### src/rtl/stream_mux_rr.sv
// -----------------------------------------------------------------------------
// stream_mux_rr
//
// N-channel, W-bit streaming multiplexer with valid/ready handshakes on every
// input and on the single registered output (one cycle of latency). Selection
// is either fixed (software-driven `sel`) or round-robin across requesting
// channels. Once a channel wins with a non-last beat, it keeps the output
// until its `last` beat has been transferred.
//
// Ports
//   clk        system clock, all state on the rising edge
//   rst_n      asynchronous active-low reset (synchronous release expected)
//   mode       0 = fixed select via sel, 1 = round-robin
//   sel        channel chosen in fixed mode
//   in_data    channel i occupies bits [i*W +: W]
//   in_valid   per-channel beat valid
//   in_last    per-channel end-of-packet flag
//   in_ready   per-channel accept (one-hot or zero)
//   out_data   registered output beat
//   out_valid  output beat valid
//   out_last   end-of-packet flag of the output beat
//   out_ch     source channel of the output beat
//   out_ready  downstream accept
// -----------------------------------------------------------------------------
module stream_mux_rr #(
    parameter int N  = 4,
    parameter int W  = 8,
    parameter int SW = $clog2(N)
) (
    input  logic            clk,
    input  logic            rst_n,
    input  logic            mode,
    input  logic [SW-1:0]   sel,
    input  logic [N*W-1:0]  in_data,
    input  logic [N-1:0]    in_valid,
    input  logic [N-1:0]    in_last,
    output logic [N-1:0]    in_ready,
    output logic [W-1:0]    out_data,
    output logic            out_valid,
    output logic            out_last,
    output logic [SW-1:0]   out_ch,
    input  logic            out_ready
);

    typedef enum logic {
        IDLE   = 1'b0,
        LOCKED = 1'b1
    } state_t;

    state_t          state_reg, state_next;
    logic [SW-1:0]   lock_ch_reg, lock_ch_next;
    // Mode captured when a packet locks, so a mode change mid-packet cannot
    // alter how that packet's completion updates the round-robin pointer.
    logic            lock_mode_reg, lock_mode_next;
    logic [SW-1:0]   rr_ptr_reg, rr_ptr_next;

    logic [W-1:0]    out_data_reg, out_data_next;
    logic            out_valid_reg, out_valid_next;
    logic            out_last_reg, out_last_next;
    logic [SW-1:0]   out_ch_reg, out_ch_next;

    // ------------------------------------------------------------------
    // Round-robin candidates: slot gi holds channel (rr_ptr + 1 + gi) mod N,
    // so slot 0 is the highest-priority channel this cycle.
    // ------------------------------------------------------------------
    logic [SW-1:0]   rr_idx [N];
    logic [N-1:0]    rr_hit;
    logic            rr_found;
    logic [SW-1:0]   rr_ch;

    generate
        for (genvar gi = 0; gi < N; gi++) begin : g_rr_slot
            logic [SW:0] rr_sum;
            // rr_ptr < N, so the sum is below 2N and one subtraction wraps it.
            assign rr_sum      = {1'b0, rr_ptr_reg} + (SW+1)'(gi + 1);
            assign rr_idx[gi]  = (rr_sum >= (SW+1)'(N)) ? SW'(rr_sum - (SW+1)'(N))
                                                        : SW'(rr_sum);
            assign rr_hit[gi]  = in_valid[rr_idx[gi]];
        end
    endgenerate

    always_comb begin
        rr_found = 1'b0;
        rr_ch    = '0;
        // Walk from lowest priority to highest so the highest-priority hit wins.
        for (int k = N - 1; k >= 0; k--) begin
            if (rr_hit[k]) begin
                rr_found = 1'b1;
                rr_ch    = rr_idx[k];
            end
        end
    end

    // ------------------------------------------------------------------
    // Grant selection
    // ------------------------------------------------------------------
    logic            has_grant;
    logic [SW-1:0]   grant_ch;
    logic            sel_in_range;
    logic            load_ok;
    logic            xfer;
    logic            xfer_last;
    logic [W-1:0]    xfer_data;

    assign sel_in_range = ({1'b0, sel} < (SW+1)'(N));

    always_comb begin
        has_grant = 1'b0;
        grant_ch  = '0;
        if (state_reg == LOCKED) begin
            // The locked channel owns the output even through idle gaps.
            has_grant = 1'b1;
            grant_ch  = lock_ch_reg;
        end else if (mode) begin
            has_grant = rr_found;
            grant_ch  = rr_ch;
        end else begin
            has_grant = sel_in_range && in_valid[sel];
            grant_ch  = sel;
        end
    end

    assign load_ok = !out_valid_reg || out_ready;

    generate
        for (genvar gi = 0; gi < N; gi++) begin : g_ready
            // rst_n gating keeps every in_ready low while reset is held.
            assign in_ready[gi] = rst_n && has_grant && load_ok && (grant_ch == SW'(gi));
        end
    endgenerate

    assign xfer      = |(in_ready & in_valid);
    assign xfer_last = in_last[grant_ch];
    assign xfer_data = in_data[int'(grant_ch) * W +: W];

    // ------------------------------------------------------------------
    // Next-state and output-register logic
    // ------------------------------------------------------------------
    always_comb begin
        state_next     = state_reg;
        lock_ch_next   = lock_ch_reg;
        lock_mode_next = lock_mode_reg;
        rr_ptr_next    = rr_ptr_reg;
        out_data_next  = out_data_reg;
        out_valid_next = out_valid_reg;
        out_last_next  = out_last_reg;
        out_ch_next    = out_ch_reg;

        if (load_ok) begin
            out_valid_next = xfer;
            if (xfer) begin
                out_data_next = xfer_data;
                out_last_next = xfer_last;
                out_ch_next   = grant_ch;
            end
        end

        case (state_reg)
            IDLE: begin
                if (xfer) begin
                    if (xfer_last) begin
                        if (mode) begin
                            rr_ptr_next = grant_ch;
                        end
                    end else begin
                        state_next     = LOCKED;
                        lock_ch_next   = grant_ch;
                        lock_mode_next = mode;
                    end
                end
            end
            LOCKED: begin
                if (xfer && xfer_last) begin
                    state_next = IDLE;
                    if (lock_mode_reg) begin
                        rr_ptr_next = lock_ch_reg;
                    end
                end
            end
            default: begin
                state_next = IDLE;
            end
        endcase
    end

    always_ff @(posedge clk or negedge rst_n) begin
        if (!rst_n) begin
            state_reg     <= IDLE;
            lock_ch_reg   <= '0;
            lock_mode_reg <= 1'b0;
            // Pointer at the last channel gives channel 0 first priority.
            rr_ptr_reg    <= SW'(N - 1);
            out_data_reg  <= '0;
            out_valid_reg <= 1'b0;
            out_last_reg  <= 1'b0;
            out_ch_reg    <= '0;
        end else begin
            state_reg     <= state_next;
            lock_ch_reg   <= lock_ch_next;
            lock_mode_reg <= lock_mode_next;
            rr_ptr_reg    <= rr_ptr_next;
            out_data_reg  <= out_data_next;
            out_valid_reg <= out_valid_next;
            out_last_reg  <= out_last_next;
            out_ch_reg    <= out_ch_next;
        end
    end

    assign out_data  = out_data_reg;
    assign out_valid = out_valid_reg;
    assign out_last  = out_last_reg;
    assign out_ch    = out_ch_reg;

endmodule

### config.mk
export PLATFORM = asap7
export DESIGN_NAME = stream_mux_rr
export DESIGN_NICKNAME = d
export VERILOG_FILES = /design/src/rtl/stream_mux_rr.sv
export SDC_FILE = /design/constraint.sdc
export NUM_CORES = 1
export LEC_CHECK = 0
export BUFFER_PORTS_ARGS = -buffer_cell BUFx2_ASAP7_75t_R
export CAP_MARGIN = 20
export CELL_PAD_IN_SITES_DETAIL_PLACEMENT = 0
export CELL_PAD_IN_SITES_GLOBAL_PLACEMENT = 2
export CORE_UTILIZATION = 35
export CORNER = BC
export CTS_BUF_LIST = BUFx4_ASAP7_75t_R BUFx8_ASAP7_75t_R
export DETAILED_ROUTE_END_ITERATION = 10
export PLACE_DENSITY_LB_ADDON = 0.1
export SLEW_MARGIN = 20
export SYNTH_ARGS = -nofsm -noshare
export SYNTH_HDL_FRONTEND = slang
export SYNTH_SLANG_ARGS = --single-unit
### constraint.sdc
# times in ps, capacitances in fF
create_clock -name clk -period 380 [get_ports clk]
set_input_delay 57 -clock clk [delete_from_list [all_inputs] [get_ports clk]]
set_output_delay 57 -clock clk [all_outputs]
set_load 1 [all_outputs]
==> summary.md, run 1 <==
| Metric | Value |
|---|---|
| Status | finished clean |
| Fin crit period | 326 ps |
| Final Hold Viols | 0 |
| Chip width | 10.1 um |
| Die height | 10.1 um |
| Part of the Yosys area used for sequential elements | 0.295 |
| WL M4 | 45 um |
| Gate Count Post-Synth | 180 |
| Pwr dens | 20400 nW/um^2 |
| Setup tns final | 0 ps |
| Hpwl dp | 451 um |
| Vias in the first global route | 1843 |
| ANT cells | 0 |
| Most frequent cells in the layout | BUFx2, AND3x1, INVx1, AO21x1 |
| Die area | 103 sq um |
| Root Driver | BUFx4 |
| Num CTS Buffers | 3 |
| Slew @ Worst Pin | 76.0 ps |
| Crit Path Class | flip-flop to output port |
| CTS Buffer Depth | 2 |
| Fin nets | 296 |
| Share of cells above drive strength 1 | 0.450 |
| Clk pin slew, worst setup/hold paths | 15 ps |
| CTS sink cnt | 18 |
| CP Data Required Time | 323 ps |
| Max_cap viols | 0 |
| Worst path cell trace | NAND2x2 > OA211x2 > OAI21x1 > NAND2x1 > AND3x1 > BUFx2 |
| Synth Register Bits | 18 |
| Post-CTS setup buffer count | 0 |
| Layout Area Growth over Synthesis | 26.0% |
| Clock Latency Late Sink | 38 ps |
| Worst-path maximum fanout | 13 |
| HP Class | input port to asynchronous set/reset pin |
| First-pass GRT wire length | 859 um |
| WHS | 24.6 ps |
| Post-route DRC | 0 |
| Fill count | 379 |
| CTS tree | done |
| Synth warnings | 1 |
| Post-CTS Resized | 0 |
| Post-CTS Hold Buffers | 0 |
| WL M3 | 229 um |
| Period utilization | 0.857 |
| Top Metal Used | M5 |
| Starting DRT DRC Count | 73 |
| H-tree levels | 1 |
| Critical path arrival | 269 ps |
| Worst setup EP type | output port |
| CP bufs+invs | 1 |
| Core area | 63.0 sq um |
| Startpoint types | flip-flop |
| Synthesized cell area | 23.1 sq um |
| IO Count | 62 |
| Antenna-violating nets left | 0 |
| Pleak | 15.0 nW |
| Final setup fails | 0 |
| Row cnt | 29 |
| Peak supply drop | 0.00340 V |
| Unique masters post-synth | 29 |
| DRT Pass-1 Iters | 2 |
| DR WL/cell | 1.74 um |
| Via-per-instance ratio | 6.32 |
| Largest net degree at the start of global routing | 23 |
| DRT M2 WL | 232 um |
| Overflow after GRT | 0 |
| IO buf count | 61 |
| FMAX | 3070 MHz |
| Clk_skew | 2.03 ps |
| Max Slew Vio Count | 0 |
| Relative slew margins | 0.762 |
| Max reg flops | 8 |
| CP max stage delay | 70 ps |
| RSZ-0062 raised after global routing | no |
| Top cell family by delay on the critical path | simple AND/OR/NAND/NOR gates |
| Most common cell after layout, fill and taps aside | BUFx2 |
| Slowest library cell on the worst path | DFFASRHQNx1 |
| Final GP Congestion | 0.545 |
| Mapped Avg Cell Area | 0.128 sq um |
| Initial Utilization | 0.367 |
| Vias | 1939 |
| GRT Total Usage | 0.0657 |
| Total wire length | 534 um |
==> routing by layer <==
layer | global-route usage | vias up
M2 | 0.160 | 1020
M3 | 0.116 | 117
M5 | 0.0254 | 0
M6 | 0 | 0
M1 | - | 768
M4 | 0.0203 | 34
M7 | 0 | -
==> final cells by class <==
class,instances,area (sq um),share of cell area
clock buffer,4,0.481,0.0165
multi-input combinational,126,13.9,0.477
inverter,21,0.919,0.0315
sequential,18,6.82,0.234
tap,58,1.69,0.0581
tie,18,0.787,0.0270
timing repair buffer,62,4.53,0.156
==> cell families (layout without fill, tap and decap cells) <==
family | Yosys count | after routing | share of synthesized area
AOI/OAI and AO/OA | 73 | 73 | 0.380
buffers and inverters | 35 | 87 | 0.102
DFF | 18 | 18 | 0.295
other | 1 | 18 | 0.00189
and+or+nand+nor | 53 | 53 | 0.220
==> path summary, 6_finish.rpt <==
path | slack [ps] | from | cells after the start | endpoint
setup / recovery | 54 | rr_ptr_reg[0] | 6 | in_ready[0]
hold / removal | 25 | rst_n | 1 | out_data[4]
setup reg to reg | 68 | rr_ptr_reg[0] | 8 | out_data[2]
hold reg to reg | 40 | lock_ch_reg[1] | 1 | lock_ch_reg[1]
max in group asynchronous | 323 | rst_n | 1 | rr_ptr_reg[0]
min in group clk | 25 | out_ready | 2 | out_valid
==> per-stage QoR <==
step,cells,setup slack (ps),area [sq um],power (mW),util
after floorplan,197,127,23.9,0.506,-
after global placement,303,72.0,28.6,0.548,0.455
after detailed placement,303,70.3,28.6,0.548,0.455
after CTS,307,54.4,29.1,0.599,0.462
after global routing,307,44.7,29.1,0.621,0.462
final,307,54.3,29.1,0.595,0.462
==> power by group <==
part | internal (mW) | switching [mW] | leakage [nW]
sequential | 0.122 | 0.0285 | 2.11
clock | 0.0307 | 0.0216 | 0.381
combinational | 0.198 | 0.194 | 12.5
total | 0.351 | 0.244 | 15.0
==> worst reg2reg max path, stage delays in order (launching register included) <==
cell         delay (ps)
DFFASRHQNx1          70
NAND3x1              26
OA31x2               25
AO31x2               36
NAND2x2              31
OA211x2              47
OR2x6                25
OA211x2              29
AO21x2               18
==> cells in the mapped netlist <==
cell	count	area, sq um
AND3x1	27	2.36
AO21x1	21	1.84
INVx1	21	0.919
DFFASRHQNx1	18	6.82
OA211x2	12	1.40
AND2x2	11	0.962
AO221x1	9	1.31
BUFx2	9	0.656
OA21x2	7	0.714
AOI21x1	6	0.700
AO21x2	5	0.510
NAND2x1	5	0.437
OAI21x1	5	0.583
AO211x2	3	0.700
BUFx6f	3	0.437
AO31x2	2	0.467
NAND2x2	2	0.292
NAND3x1	2	0.321
NOR2x1	2	0.175
AND2x4	1	0.146
AND4x2	1	0.117
AOI221x1	1	0.204
AOI22x1	1	0.146
BUFx12f	1	0.262
BUFx3	1	0.0875
OA31x2	1	0.219
OR2x6	1	0.175
OR4x1	1	0.102
TIEHIx1	1	0.0437
(Power assumes the default switching activity.)
==> run 2: changes to the inputs <==
ABC_AREA = 1   (was unset)
CORE_UTILIZATION = 36   (was 35)
==> run 2 against run 1 <==
Clock skew fell by 0.25 ps. Synthesized area rose by 23%. Core utilization grew 0.24 points. Sequential share of layout area decreased by 4.1 points. Synthesized cell count up 29%. Flip-flop and latch count stayed put.
==> summary.md, run 2 <==
| Metric | Value |
|---|---|
| Reg-to-reg slack, setup | 37 ps (-31 ps) |
| Fin crit period | 353 ps (+26.9 ps) |
| Crit Path Class | flip-flop to output port |
| Max reg flops | 8 (unchanged) |
| Hpwl dp | 549 um (+22%) |
| Unique masters post-synth | 31 (+6.9%) |
| Relative slew margins | 0.732 (-0.0302) |
| GRT Total Usage | 0.0684 (+0.00276) |
| Post-CTS Hold Buffers | 0 (unchanged) |
| Most frequent cells in the layout | BUFx2, NAND2x1, INVx1 |
| Internal power | 0.379 mW (+7.9%) |
| Gate Count Post-Synth | 233 (+29%) |
| Most common cell after layout, fill and taps aside | BUFx2 |
| Dpl cell area | 35.0 sq um (+22%) |
| FMAX | 2840 MHz (-7.6%) |
| Sw Share | 0.553 (+0.143) |
| Share of cells above drive strength 1 | 0.328 (-0.122) |
| Final GP Congestion | 0.544 (-0.29%) |
| Commonest cells in the netlist | NAND2x1, INVx1, NOR2x1 |
| Max_cap viols | 0 (unchanged) |
| Startpoint types | flip-flop |
| Part of the Yosys area used for sequential elements | 0.241 (-0.0543) |
| Asr flop ratio synth | 1.00 (unchanged) |
| Synth Flop Type | DFFASRHQNx1 |
| IO buf count | 61 (unchanged) |
| Total wire length | 641 um (+20%) |
| Die height | 10.9 um (+7.3%) |
| Root Driver | BUFx4 |
| Status | finished clean |
| Simple-Gate Fraction of Synth Area | 0.373 (+0.153) |
| ANT cells | 0 (unchanged) |
| Post-CTS setup buffer count | 0 (unchanged) |
| First-pass GRT wire length | 1.05 mm (+23%) |
| DR WL/cell | 1.70 um (-2.5%) |
| Post-CTS Resized | 0 (unchanged) |
| Chip width | 10.9 um (+7.3%) |
| Compound-Gate Fraction of Synth Area | 0.274 (-0.106) |
| Final setup fails | 0 (unchanged) |
| Post-route insts no fill | 378 (+23%) |
| Mapped Avg Cell Area | 0.122 sq um (-5.3%) |
| Layout Area Growth over Synthesis | 24.8% |
| Num CTS Buffers | 3 (unchanged) |
| Synthesized cell area | 28.3 sq um (+23%) |
| Critical path arrival | 296 ps (+27 ps) |
| Largest family of logic cells by synthesized area | simple AND/OR/NAND/NOR gates |
| Largest net degree at the start of global routing | 19 (-17%) |
| Worst r2r path cells | 15 (+7) |
| Placed Instances | 375 (+24%) |
| Combinational share of power | 0.778 (+0.119) |
| Synth top area share | 0.241 (-0.0543) |
| CTS sink cnt | 18 (unchanged) |
| Clock Latency Late Sink | 38 ps (about the same) |
| Initial Utilization | 0.372 (+0.00550) |
| Vias in the first global route | 2215 (+20%) |
| Pre-CTS setup slack | 28.2 ps (-42.1 ps) |
| Starting DRT DRC Count | 33 (-55%) |
| Core area | 76.0 sq um (+21%) |
| H-tree levels | 1 (unchanged) |
| Worst setup EP type | output port |
| Clk_skew | 1.79 ps (-0.246 ps) |
| CP Data Required Time | 323 ps (about the same) |
| Overflow after GRT | 0 (unchanged) |
| Crit. Startpoint | rr_ptr_reg[0] |
| Fill count | 444 (+17%) |
| WHS | 35.1 ps (+10.5 ps) |
| Pwr dens | 24000 nW/um^2 (+18%) |
| Period utilization | 0.928 (+0.0709) |
| Area leader, netlist | DFFASRHQNx1 |
| Setup tns final | 0 ps (unchanged) |
| Via-per-instance ratio | 5.89 (-6.7%) |
| Worst setup margin | 27.3 ps (-26.9 ps) |
| Area contributors post-synth | DFFASRHQNx1, NAND2x1, OAI21x1, NOR2x1, NAND2x2 |
| Reg power frac | 0.174 (-0.079) |
| Vias | 2228 (+15%) |
| Clk pin slew, worst setup/hold paths | 15 ps (about the same) |
| CTS tree | done |
| Die area | 118 sq um (+15%) |
| Post-route DRC | 0 (unchanged) |
| Pleak | 18.3 nW (+22%) |
| Row cnt | 32 (+10%) |
| HP Class | input port to asynchronous set/reset pin |
| Slew @ Worst Pin | 85.7 ps (+9.65 ps) |
| Critical Path End | in_ready[1] |
| Antenna-violating nets left | 0 (unchanged) |
| Most numerous cell in the Yosys netlist | NAND2x1 |
| Final Instance Area | 35.3 sq um (+21%) |
| Worst R2R End | out_last |
| IO Count | 62 (unchanged) |
| Synth Register Bits | 18 (unchanged) |
| DRT Pass-1 Iters | 2 (unchanged) |
| Switching Power | 0.470 mW (+92%) |
| XOR/XNOR share of the synthesized area | 0.0113 (+0.0113) |
| FF-to-FF Start | rr_ptr_reg[0] |
| Final Hold Viols | 0 (unchanged) |
| CTS Buffer Depth | 2 (unchanged) |
| Clock Power Share | 0.048 (-0.040) |
| Synth warnings | 1 (unchanged) |
| Fin nets | 362 (+22%) |
| Max Slew Vio Count | 0 (unchanged) |
| Worst-path maximum fanout | 7 (-6) |
| Adder-cell share of the synthesized area | 0 (unchanged) |
| Peak supply drop | 0.00400 V (+18%) |
| RSZ-0062 raised after global routing | no |
run 2: cell count changes in the layout (fill, tap and decap cells not counted), moves of 11 or more:
cell | before | now
AND3x1 | 27 | 3
AO21x1 | 21 | 5
INVx1 | 21 | 37
NAND2x1 | 5 | 38
NOR2x1 | 2 | 26
OA211x2 | 12 | 1
OAI21x1 | 5 | 22
run 2: power groups by stage:
stage	Combinational (mW)	Clock (mW)	Sequential [mW]
finish	0.660	0.0404	0.148
CTS	0.666	0.0417	0.149
detailed placement	0.665	0	0.150
floorplan	0.589	0	0.137
global placement	0.667	0	0.150
global route	0.693	0.0434	0.151
run 2: layer usage:
layer	track usage	up-vias	routed length, um	share of wire
M7	0	-	0	0
M6	0	0	0	0
M2	0.152	1176	263	0.41
M3	0.128	113	283	0.44
M1	-	895	-	-
M5	0.0333	0	51	0.080
M4	0.0224	44	43	0.067
run 2: area by class of cell:
class,instances,area (sq um),share of cell area
clock buffers,3,0.306,0.00867
inverters,40,1.85,0.0524
multi-input cells,167,18.6,0.527
tie cells,18,0.787,0.0223
repair buffers,68,5.06,0.143
well taps,64,1.87,0.0528
flip-flops and latches,18,6.82,0.193
run 2: worst max-delay path: stages, from the launching register on:
cell and delay [ps]:
DFFASRHQNx1 58, BUFx3 28, NAND2x1 18, AOI21x1 17
NOR2x1 15, INVx1 9, OAI21x1 11, AOI21x1 10
OAI21x1 39, NAND2x2 17, NOR2x2 13, BUFx2 16
run 2: how the worst min path moves through the flow:
stage               depth (start not counted)  slack (ps)        start       endpoint
finish                                      2          35        rst_n    out_data[7]
global route                                2          35        rst_n    out_data[7]
CTS                                         3          35    out_ready      out_valid
detailed placement                          1          38  out_data[2]    out_data[2]
global placement                            1          38  out_data[2]    out_data[2]
floorplan                                   0          31        rst_n  rr_ptr_reg[0]
run 2: logic make-up (layout without fill, tap and decap cells):
kind of cell    count (synthesis)  in the layout
simple gates                  100            100
compound gates                 65             65
buf+inv                        47            111
flops                          18             18
xor+xnor                        2              2
other cells                     1             18
run 2: per-stage QoR:
stage	utilization	power, mW
after global placement	0.461	0.818
final	0.465	0.849
after detailed placement	0.461	0.815
after CTS	0.465	0.856
after floorplan	-	0.726
after global routing	0.465	0.887
